File: config.mk
export PLATFORM = ihp-sg13g2
export DESIGN_NAME = param_data_memory_flat
export DESIGN_NICKNAME = d
export VERILOG_FILES = /design/src/rtl/mem_pkg.sv /design/src/rtl/param_data_memory_if.sv /design/src/rtl/mem_clear_seq.sv /design/src/rtl/param_data_memory.sv /design/src/flat_wrapper.sv
export SDC_FILE = /design/constraint.sdc
export NUM_CORES = 1
export LEC_CHECK = 0
export BUFFER_PORTS_ARGS = -buffer_cell sg13g2_buf_2
export CAP_MARGIN = 5
export CORE_UTILIZATION = 38
export CTS_BUF_LIST = sg13g2_buf_16
export DETAILED_ROUTE_END_ITERATION = 16
export GPL_TIMING_DRIVEN = 0
export SLEW_MARGIN = 10
export SYNTH_ARGS = -nofsm -noshare
export SYNTH_HDL_FRONTEND = slang
export SYNTH_HIERARCHICAL = 1
export SYNTH_SLANG_ARGS = --single-unit
File: constraint.sdc
create_clock -name clk -period 2.8 [get_ports clk]
set_input_delay 0.28 -clock clk [delete_from_list [all_inputs] [get_ports clk]]
set_output_delay 0.28 -clock clk [all_outputs]
set_load 0.02 [all_outputs]
File: src/rtl/mem_pkg.sv
// Shared types, default sizes and parity helper for param_data_memory.
package mem_pkg;

  typedef enum logic {
    CLEAR = 1'b0,
    READY = 1'b1
  } mem_state_t;

  localparam int unsigned DEF_DATA_W = 8;
  localparam int unsigned DEF_DEPTH  = 32;
  localparam int unsigned DEF_ADDR_W = $clog2(DEF_DEPTH);
  localparam int unsigned PAR_MAX_W  = 64;

  // Even-parity bit: makes the total count of ones (data + bit) even.
  function automatic logic even_parity(input logic [PAR_MAX_W-1:0] data);
    return ^data;
  endfunction

endpackage

File: src/rtl/param_data_memory_if.sv
// Request/response bus for param_data_memory.
// Optional parity ports exist only when PARAM_DATA_MEMORY_PARITY_EN is defined.
interface param_data_memory_if
  import mem_pkg::*;
#(
  parameter int unsigned DATA_W = DEF_DATA_W,
  parameter int unsigned ADDR_W = DEF_ADDR_W
);

  logic              req_valid;
  logic              req_ready;
  logic              req_we;
  logic [ADDR_W-1:0] req_addr;
  logic [DATA_W-1:0] req_wdata;
  logic              rsp_valid;
  logic [DATA_W-1:0] rsp_rdata;
  logic              busy;
`ifdef PARAM_DATA_MEMORY_PARITY_EN
  logic              inj_parity_flip;
  logic              rsp_parity_err;
`endif

`ifdef PARAM_DATA_MEMORY_PARITY_EN
  modport master (
    output req_valid, req_we, req_addr, req_wdata, inj_parity_flip,
    input  req_ready, rsp_valid, rsp_rdata, busy, rsp_parity_err
  );

  modport slave (
    input  req_valid, req_we, req_addr, req_wdata, inj_parity_flip,
    output req_ready, rsp_valid, rsp_rdata, busy, rsp_parity_err
  );
`else
  modport master (
    output req_valid, req_we, req_addr, req_wdata,
    input  req_ready, rsp_valid, rsp_rdata, busy
  );

  modport slave (
    input  req_valid, req_we, req_addr, req_wdata,
    output req_ready, rsp_valid, rsp_rdata, busy
  );
`endif

endinterface

File: src/rtl/mem_clear_seq.sv
// Post-reset clear sequencer: walks every word once, then hands the array to requests.
module mem_clear_seq
  import mem_pkg::*;
#(
  parameter int unsigned DEPTH  = DEF_DEPTH,
  parameter int unsigned ADDR_W = $clog2(DEPTH)
) (
  input  logic              clk,
  input  logic              rst,
  output logic              busy,
  output logic              clr_we,
  output logic [ADDR_W-1:0] clr_addr
);

  localparam logic [ADDR_W-1:0] LAST_ADDR = ADDR_W'(DEPTH - 1);

  mem_state_t state;

  always_ff @(posedge clk) begin
    if (rst) begin
      state    <= CLEAR;
      clr_addr <= '0;
    end else begin
      case (state)
        CLEAR: begin
          if (clr_addr == LAST_ADDR) begin
            state    <= READY;
            clr_addr <= '0;
          end else begin
            clr_addr <= clr_addr + ADDR_W'(1);
          end
        end
        READY: state <= READY;
      endcase
    end
  end

  // Clear writes are suppressed while reset is held so the walk always restarts at word 0.
  assign busy   = (state == CLEAR);
  assign clr_we = busy & ~rst;

endmodule

File: src/rtl/param_data_memory.sv
// Single-port data memory with valid/ready requests, 1-cycle registered reads and post-reset clear.
// Define PARAM_DATA_MEMORY_PARITY_EN to add per-word even parity with error injection/reporting.
module param_data_memory
  import mem_pkg::*;
#(
  parameter int unsigned       DATA_W    = DEF_DATA_W,
  parameter int unsigned       DEPTH     = DEF_DEPTH,
  parameter int unsigned       ADDR_W    = $clog2(DEPTH),
  parameter logic [DATA_W-1:0] CLEAR_VAL = '0
) (
  input logic                clk,
  input logic                rst,
  param_data_memory_if.slave bus
);

  localparam int unsigned CMP_W = ADDR_W + 1;

  logic              busy;
  logic              clr_we;
  logic [ADDR_W-1:0] clr_addr;

  mem_clear_seq #(
    .DEPTH  (DEPTH),
    .ADDR_W (ADDR_W)
  ) u_clear_seq (
    .clk      (clk),
    .rst      (rst),
    .busy     (busy),
    .clr_we   (clr_we),
    .clr_addr (clr_addr)
  );

  logic req_ready;
  logic accept;
  logic in_range;

  assign req_ready = ~busy & ~rst;
  assign accept    = bus.req_valid & req_ready;
  // Widened compare so DEPTH == 2**ADDR_W does not wrap to zero.
  assign in_range  = {1'b0, bus.req_addr} < CMP_W'(DEPTH);

  logic              wr_en;
  logic [ADDR_W-1:0] wr_addr;
  logic [DATA_W-1:0] wr_data;
`ifdef PARAM_DATA_MEMORY_PARITY_EN
  logic              wr_par;
`endif

  // Clear sequencer owns the write port while busy; otherwise accepted in-range writes.
  always_comb begin
    wr_en   = accept & bus.req_we & in_range;
    wr_addr = bus.req_addr;
    wr_data = bus.req_wdata;
`ifdef PARAM_DATA_MEMORY_PARITY_EN
    wr_par  = even_parity(PAR_MAX_W'(bus.req_wdata)) ^ bus.inj_parity_flip;
`endif
    if (clr_we) begin
      wr_en   = 1'b1;
      wr_addr = clr_addr;
      wr_data = CLEAR_VAL;
`ifdef PARAM_DATA_MEMORY_PARITY_EN
      wr_par  = even_parity(PAR_MAX_W'(CLEAR_VAL));
`endif
    end
  end

  logic [DATA_W-1:0] mem [DEPTH];
`ifdef PARAM_DATA_MEMORY_PARITY_EN
  logic              par_mem [DEPTH];
`endif

  always_ff @(posedge clk) begin
    if (wr_en) begin
      mem[wr_addr]     <= wr_data;
`ifdef PARAM_DATA_MEMORY_PARITY_EN
      par_mem[wr_addr] <= wr_par;
`endif
    end
  end

  logic              rsp_valid;
  logic [DATA_W-1:0] rsp_rdata;
`ifdef PARAM_DATA_MEMORY_PARITY_EN
  logic              rsp_parity_err;
`endif

  // Read response register; rdata holds between reads, out-of-range reads return zero.
  always_ff @(posedge clk) begin
    if (rst) begin
      rsp_valid      <= 1'b0;
      rsp_rdata      <= '0;
`ifdef PARAM_DATA_MEMORY_PARITY_EN
      rsp_parity_err <= 1'b0;
`endif
    end else if (accept && !bus.req_we) begin
      rsp_valid      <= 1'b1;
      rsp_rdata      <= in_range ? mem[bus.req_addr] : '0;
`ifdef PARAM_DATA_MEMORY_PARITY_EN
      rsp_parity_err <= in_range &&
                        (par_mem[bus.req_addr] != even_parity(PAR_MAX_W'(mem[bus.req_addr])));
`endif
    end else begin
      rsp_valid      <= 1'b0;
`ifdef PARAM_DATA_MEMORY_PARITY_EN
      rsp_parity_err <= 1'b0;
`endif
    end
  end

  assign bus.req_ready      = req_ready;
  assign bus.busy           = busy;
  assign bus.rsp_valid      = rsp_valid;
  assign bus.rsp_rdata      = rsp_rdata;
`ifdef PARAM_DATA_MEMORY_PARITY_EN
  assign bus.rsp_parity_err = rsp_parity_err;
`endif

endmodule

File: src/flat_wrapper.sv
// flat-port wrapper written by rule: the top's interface ports become plain ports
module param_data_memory_flat import mem_pkg::*;
#(
  parameter int unsigned       DATA_W    = DEF_DATA_W,
  parameter int unsigned       DEPTH     = DEF_DEPTH,
  parameter int unsigned       ADDR_W    = $clog2(DEPTH),
  parameter logic [DATA_W-1:0] CLEAR_VAL = '0
)
  (clk, rst, bus_req_valid, bus_req_we, bus_req_addr, bus_req_wdata, bus_req_ready, bus_rsp_valid, bus_rsp_rdata, bus_busy);
  param_data_memory_if #(.DATA_W(DATA_W), .ADDR_W(ADDR_W)) bus_i ();
  input logic clk;
  input logic rst;
  input wire logic [$bits(bus_i.req_valid)-1:0] bus_req_valid;
  input wire logic [$bits(bus_i.req_we)-1:0] bus_req_we;
  input wire logic [$bits(bus_i.req_addr)-1:0] bus_req_addr;
  input wire logic [$bits(bus_i.req_wdata)-1:0] bus_req_wdata;
  output wire logic [$bits(bus_i.req_ready)-1:0] bus_req_ready;
  output wire logic [$bits(bus_i.rsp_valid)-1:0] bus_rsp_valid;
  output wire logic [$bits(bus_i.rsp_rdata)-1:0] bus_rsp_rdata;
  output wire logic [$bits(bus_i.busy)-1:0] bus_busy;
  assign bus_i.req_valid = bus_req_valid;
  assign bus_i.req_we = bus_req_we;
  assign bus_i.req_addr = bus_req_addr;
  assign bus_i.req_wdata = bus_req_wdata;
  assign bus_req_ready = bus_i.req_ready;
  assign bus_rsp_valid = bus_i.rsp_valid;
  assign bus_rsp_rdata = bus_i.rsp_rdata;
  assign bus_busy = bus_i.busy;
  param_data_memory #(.DATA_W(DATA_W), .DEPTH(DEPTH), .ADDR_W(ADDR_W), .CLEAR_VAL(CLEAR_VAL)) u_core (.clk(clk), .rst(rst), .bus(bus_i));
endmodule
==> results of run 1 <==
-- cell type report --
type	count	area share
timing repair buffer	76	0.0210
clock inverter	1	0.000192
tie	271	0.0695
buffer	101	0.0349
sequential	271	0.469
inverter	12	0.00231
clock buffer	49	0.0785
multi-input combinational	543	0.324
-- logic make-up after synthesis --
kind of cell              share of synthesized area
AOI/OAI and AO/OA                            0.0258
xor gates and xnor gates                    0.00123
buffers and inverters                        0.0447
DFF                                           0.564
muxes                                         0.309
other                                      0.000617
and+or+nand+nor                              0.0540
-- sequential cells by signal, summed over array words and instances, names as in the netlist --
name	count
u_core/u_clear_seq/clr_addr	5
u_core/u_clear_seq/state	1
u_core/bus.rsp_valid	1
u_core/bus.rsp_rdata	8
u_core/mem	256
-- placed cells by master, fill, tap and decap left out --
cell type / n
mux2_1: 275
dfrbpq_1: 271
tiehi: 271
buf_1: 96
mux4_1: 60
buf_2: 55
buf_16: 49
o21ai_1: 45
nand2_1: 30
buf_4: 25
nand2b_1: 22
nor3_1: 20
nand3_1: 18
nor2_1: 16
inv_1: 13
nor2b_1: 12
nand3b_1: 6
a22oi_1: 5
or2_1: 5
and2_1: 4
a21o_1: 4
a21oi_1: 4
a221oi_1: 4
nor4_1: 4
nand4_1: 3
or3_1: 3
xnor2_1: 2
buf_8: 1
nand2_2: 1
-- worst paths after layout --
check,from,to,cells after the start
setup reg to reg,u_core/u_clear_seq/state$_SDFF_PP0_,u_core/mem[29][6]$_DFFE_PP_,11
hold / removal,u_core/bus.rsp_rdata[5]$_SDFFE_PP0P_,u_core/bus.rsp_rdata[5]$_SDFFE_PP0P_,2
setup / recovery,bus_req_addr[1],u_core/bus.rsp_rdata[3]$_SDFFE_PP0P_,11
hold reg to reg,u_core/bus.rsp_rdata[5]$_SDFFE_PP0P_,u_core/bus.rsp_rdata[5]$_SDFFE_PP0P_,2
-- metrics by stage --
stage,setup WS (ps),instances
floorplan,1460,1198
global placement,718,1221
detailed placement,-191,1274
CTS,95.4,1324
global route,217,1324
finish,262,1324
-- routing by layer --
metal	GRT usage	vias up	part of all wire
Metal5	0	-	0.0015
Metal4	0.00256	8	0.029
Metal3	0.148	185	0.48
Metal2	0.190	3876	0.49
Metal1	-	4151	-
-- report_power, final --
part / switching (uW) / internal [uW]
combinational: 356 / 455
sequential: 164 / 5870
clock: 1220 / 2540
-- tightest hold or removal path, delay by kind of cell (launching register included) --
kind	cells	cell delay [ps]
simple gates	1	40
flops	1	180
compound gates	1	40
-- timing repair --
| action | 4_1_cts | 5_1_grt |
|---|---|---|
| hold buffers | 0 | 0 |
| endpoints found under the setup margin | 0 | 1 |
| gates resized for setup | 0 | 1 |
==> impl_metrics.yaml, run 1 <==
run_status:
  status: "finished clean"
detailed_routing:
  drt_iter0_drc: 432
  viasPerCell: 6.21
  drc_errors: 0
  ant_nets: 0
  wl_metal4_mm: 1.49
  num_vias: 8220
  wl_per_cell_um: 39.2
  wirelength_metal2_mm: 25.4
  drt-total-wl_mm: 51.9
  drt_pass1_iterations: 5
  routed-wl-metal3_mm: 24.9
sta:
  fin_worst_skew_ps: 9.91
  layout_min_cycle_time_ps: 2540
  slew_headroom: 0.788
  setup_viol: 0
  drv_fanout: 0
  whs_ps: 286
  rsz0062_at_grt: "false"
  fin_tns_setup_ps: 0
  hold_viol_final: 0
  tightest_slew_ps: 532
  max_freq_mhz: 394
  drv_slew: 0
  final.period_utilization: 0.906
clock_tree:
  root_buffer: "buf_16"
  cts_buffers: 43
  cts_buffer_depth: 3
  cts_setup_buffers: 0
  h-tree-depth: 3
  cts_tree: "built"
  clock_latency_ps: 270
  cts_sinks: 271
  clk_pin_slew_ps: 20
final_layout:
  regArea_mm2: 0.0133
  antennaDiodeCount: 0
  n_fill_cell: 3332
  fin_area_mm2: 0.0283
  area_growth_pct: 20.3
  multiInputGateArea_mm2: 0.00918
  fin_util: 0.464
  drive_above_1_share: 0.0989
  nets: 1336
placed_design:
  port_buffers: 23
  dpl-instance-area_mm2: 0.0261
  gp_congestion: 0.483
  place_hpwl_mm: 39.7
die:
  initial_core_util: 0.386
  core-area_mm2: 0.0610
  die-area_mm2: 0.0806
  n_tap_cell: 0
  die_h_um: 284
  ios: 28
  rows: 65
  die_x_um: 284
setup_path:
  crit_fanout: 8
  r2r_setup_slack_ps: 740
  end_kind: "flip-flop"
  path_class: "in2reg"
  critical_path.top_delay_family: "buffers and inverters"
  crit_required_ps: 2940
  startpoint_type: "input port"
  crit_slowest_cell: "nor4_1"
  cp_slowest_stage_delay_ps: 360
  path_buf_inv: 7
  path_common_cell: "buf_2"
  arrival_ps: 2680
  crit_path_cell_trace: "buf_2, buf_4, buf_1, buf_2, buf_1, buf_2, buf_2, mux4_1, nor2_1, nor4_1, a21o_1"
global_routing:
  grt_max_degree: 9
  overflow: 0
  grt_pass1_wl_mm: 73.6
  first_global_vias: 8858
  track_usage: 0.0842
  antenna_found_initial: 0
yosys:
  yosysUniqueCellTypes: 28
  yosys-top-cells-area: "dfrbpq_1 (56%), mux2_1 (21%), mux4_1 (9.7%)"
  avgSynthCellArea_um2: 25.3
  ys_seq_elements: 271
  synth_warnings: 5
  syn_inst: 929
  syn-cell-area_mm2: 0.0235
  synth-seq-area-share: 0.564
  synth.most_common_cell: "mux2_1"
  synth_ff_type: "dfrbpq_1"
  synth_commonest_cells: "mux2_1 (275), dfrbpq_1 (271), mux4_1 (60)"
  synth_top_area_cell: "dfrbpq_1"
  synth_top_area_frac: 0.564
power_and_ir_drop:
  ir_worst_vdd_mv: 5.69
  leakage_uw: 2.24
  p_per_area_mw_per_mm2: 375
  total_power_uw: 10600
hold_path:
  hp-class: "reg2reg"
flow_run:
  cap_violations: 0
(Power assumes the default switching activity.)
==> run 2, diff against run 1 <==
==> constraint.sdc (replaced) <==
create_clock -name clk -period 3 [get_ports clk]
set_input_delay 0.3 -clock clk [delete_from_list [all_inputs] [get_ports clk]]
set_output_delay 0.3 -clock clk [all_outputs]
set_load 0.02 [all_outputs]
==> impl_metrics.yaml, run 2 (synthesis gave the netlist of run 1 again) <==
final_layout:
  fin_area_mm2: 0.0283
  top_regs: "u_core/mem (256), u_core/bus.rsp_rdata (8), u_core/u_clear_seq/clr_addr (5)"
  area_growth_pct: 20.3
  antennaDiodeCount: 0
  largest_reg_flops: 256
  n_fill_cell: 3332
  top_register: "u_core/mem"
  layout_common_cells: "mux2_1 (275), dfrbpq_1 (271), tiehi (271)"
  drive_above_1_share: 0.0982
  final_common_cell: "mux2_1"
  nets: 1336
clock_tree:
  cts_tree: "built"
  clk_pin_slew_ps: 20
  cts_buffer_depth: 3
  cts_sinks: 271
  ctsResizeCount: 0
  root_buffer: "buf_16"
  cts_buffers: 43
  h-tree-depth: 3
  cts_hold_buffers: 0
  clock_latency_ps: 270
  cts_setup_buffers: 0
global_routing:
  overflow: 0
  antenna_found_initial: 0
  track_usage: 0.0842
  first_global_vias: 8858
  grt_pass1_wl_mm: 73.6
  grt_max_degree: 9
sta:
  final.period_utilization: 0.925
  fin_worst_skew_ps: 9.94
  rsz0062_at_grt: "false"
  max_freq_mhz: 360
  setup_ws_ps: 225
  setup_viol: 0
  drv_fanout: 0
  fin_tns_setup_ps: 0
  slew_headroom: 0.788
  drv_slew: 0
  layout_min_cycle_time_ps: 2770
  tightest_slew_ps: 532
  hold_viol_final: 0
setup_path:
  timing.critical_path.from: "bus_req_addr[1]"
  end_kind: "flip-flop"
  r2r_setup_slack_ps: 950
  r2r-start: "u_core/u_clear_seq/state$_SDFF_PP0_"
  crit_required_ps: 3140
  reg2reg_depth: 11
  arrival_ps: 2920
  crit_path_end: "u_core/bus.rsp_rdata[3]$_SDFFE_PP0P_"
  path_class: "in2reg"
  startpoint_type: "input port"
  timing.rr.end: "u_core/mem[29][6]$_DFFE_PP_"
  crit_fanout: 8
placed_design:
  place_hpwl_mm: 39.7
  post-place-ws_ps: -10.9
  dpl-instance-area_mm2: 0.0261
  port_buffers: 23
  gp_congestion: 0.483
power_and_ir_drop:
  leakage_uw: 2.24
  p_per_area_mw_per_mm2: 350
  ir_worst_vdd_mv: 5.31
die:
  die_h_um: 284
  rows: 65
  n_tap_cell: 0
  die-area_mm2: 0.0806
  core-area_mm2: 0.0610
  die_x_um: 284
  ios: 28
  initial_core_util: 0.386
detailed_routing:
  viasPerCell: 6.21
  drc_errors: 0
  drt_iter0_drc: 432
  drt-total-wl_mm: 51.9
  ant_nets: 0
  wl_per_cell_um: 39.2
  drt_pass1_iterations: 5
  num_vias: 8223
flow_run:
  cap_violations: 0
run_status:
  status: "finished clean"
hold_path:
  hp-class: "reg2reg"
  holdPathStages: 2
## run 2: critical path, stage by stage
cell	delay, ps
buf_2	70
buf_4	110
buf_1	290
buf_2	190
buf_1	340
buf_2	240
buf_1	430
mux4_1	350
nor2_1	60
nor4_1	360
a21o_1	150
## run 2: layout make-up
type,count,area (um^2),area share
Clock buffer,49,2220,0.0785
Clock inverter,1,5.44,0.000192
Sequential cell,271,13300,0.469
Tie cell,271,1970,0.0695
Timing Repair Buffer,76,593,0.0210
Buffer,101,987,0.0349
Multi-Input combinational cell,543,9180,0.324
Inverter,12,65.3,0.00231
## run 2: where the power goes
| part | total [uW] | switching [uW] | internal (uW) |
|---|---|---|---|
| registers | 5630 | 153 | 5480 |
| logic | 757 | 332 | 425 |
| clock network | 3510 | 1140 | 2370 |
## run 2: worst min-delay path by stage
stage / endpoint / from / slack [ps]
5_1_grt: u_core/bus.rsp_rdata[6]$_SDFFE_PP0P_ / u_core/bus.rsp_rdata[6]$_SDFFE_PP0P_ / 310
6_report: u_core/bus.rsp_rdata[5]$_SDFFE_PP0P_ / u_core/bus.rsp_rdata[5]$_SDFFE_PP0P_ / 290
3_3_place_gp: u_core/bus.rsp_rdata[6]$_SDFFE_PP0P_ / u_core/bus.rsp_rdata[6]$_SDFFE_PP0P_ / 280
3_5_place_dp: u_core/bus.rsp_rdata[5]$_SDFFE_PP0P_ / u_core/bus.rsp_rdata[5]$_SDFFE_PP0P_ / 280
2_1_floorplan: u_core/mem[12][7]$_DFFE_PP_ / u_core/mem[12][7]$_DFFE_PP_ / 300
4_1_cts: u_core/bus.rsp_rdata[5]$_SDFFE_PP0P_ / u_core/bus.rsp_rdata[5]$_SDFFE_PP0P_ / 290
## run 2: metal layers
layer / share of wire / global-route usage / wire length [um] / up-vias
Metal1: - / - / - / 4151
Metal2: 0.49 / 0.190 / 25400 / 3883
Metal3: 0.48 / 0.148 / 24900 / 183
Metal4: 0.028 / 0.00256 / 1440 / 6
Metal5: 0.0014 / 0 / 74 / -
## run 2: stage by stage
step                       util  cells  hold WS, ps  power, uW
after CTS                 0.464   1324          289       9910
after floorplan               -   1198          297       6170
after global placement    0.421   1221          280       6370
final                     0.464   1324          286       9900
after global routing      0.464   1324          307      10100
after detailed placement  0.428   1274          282       6420
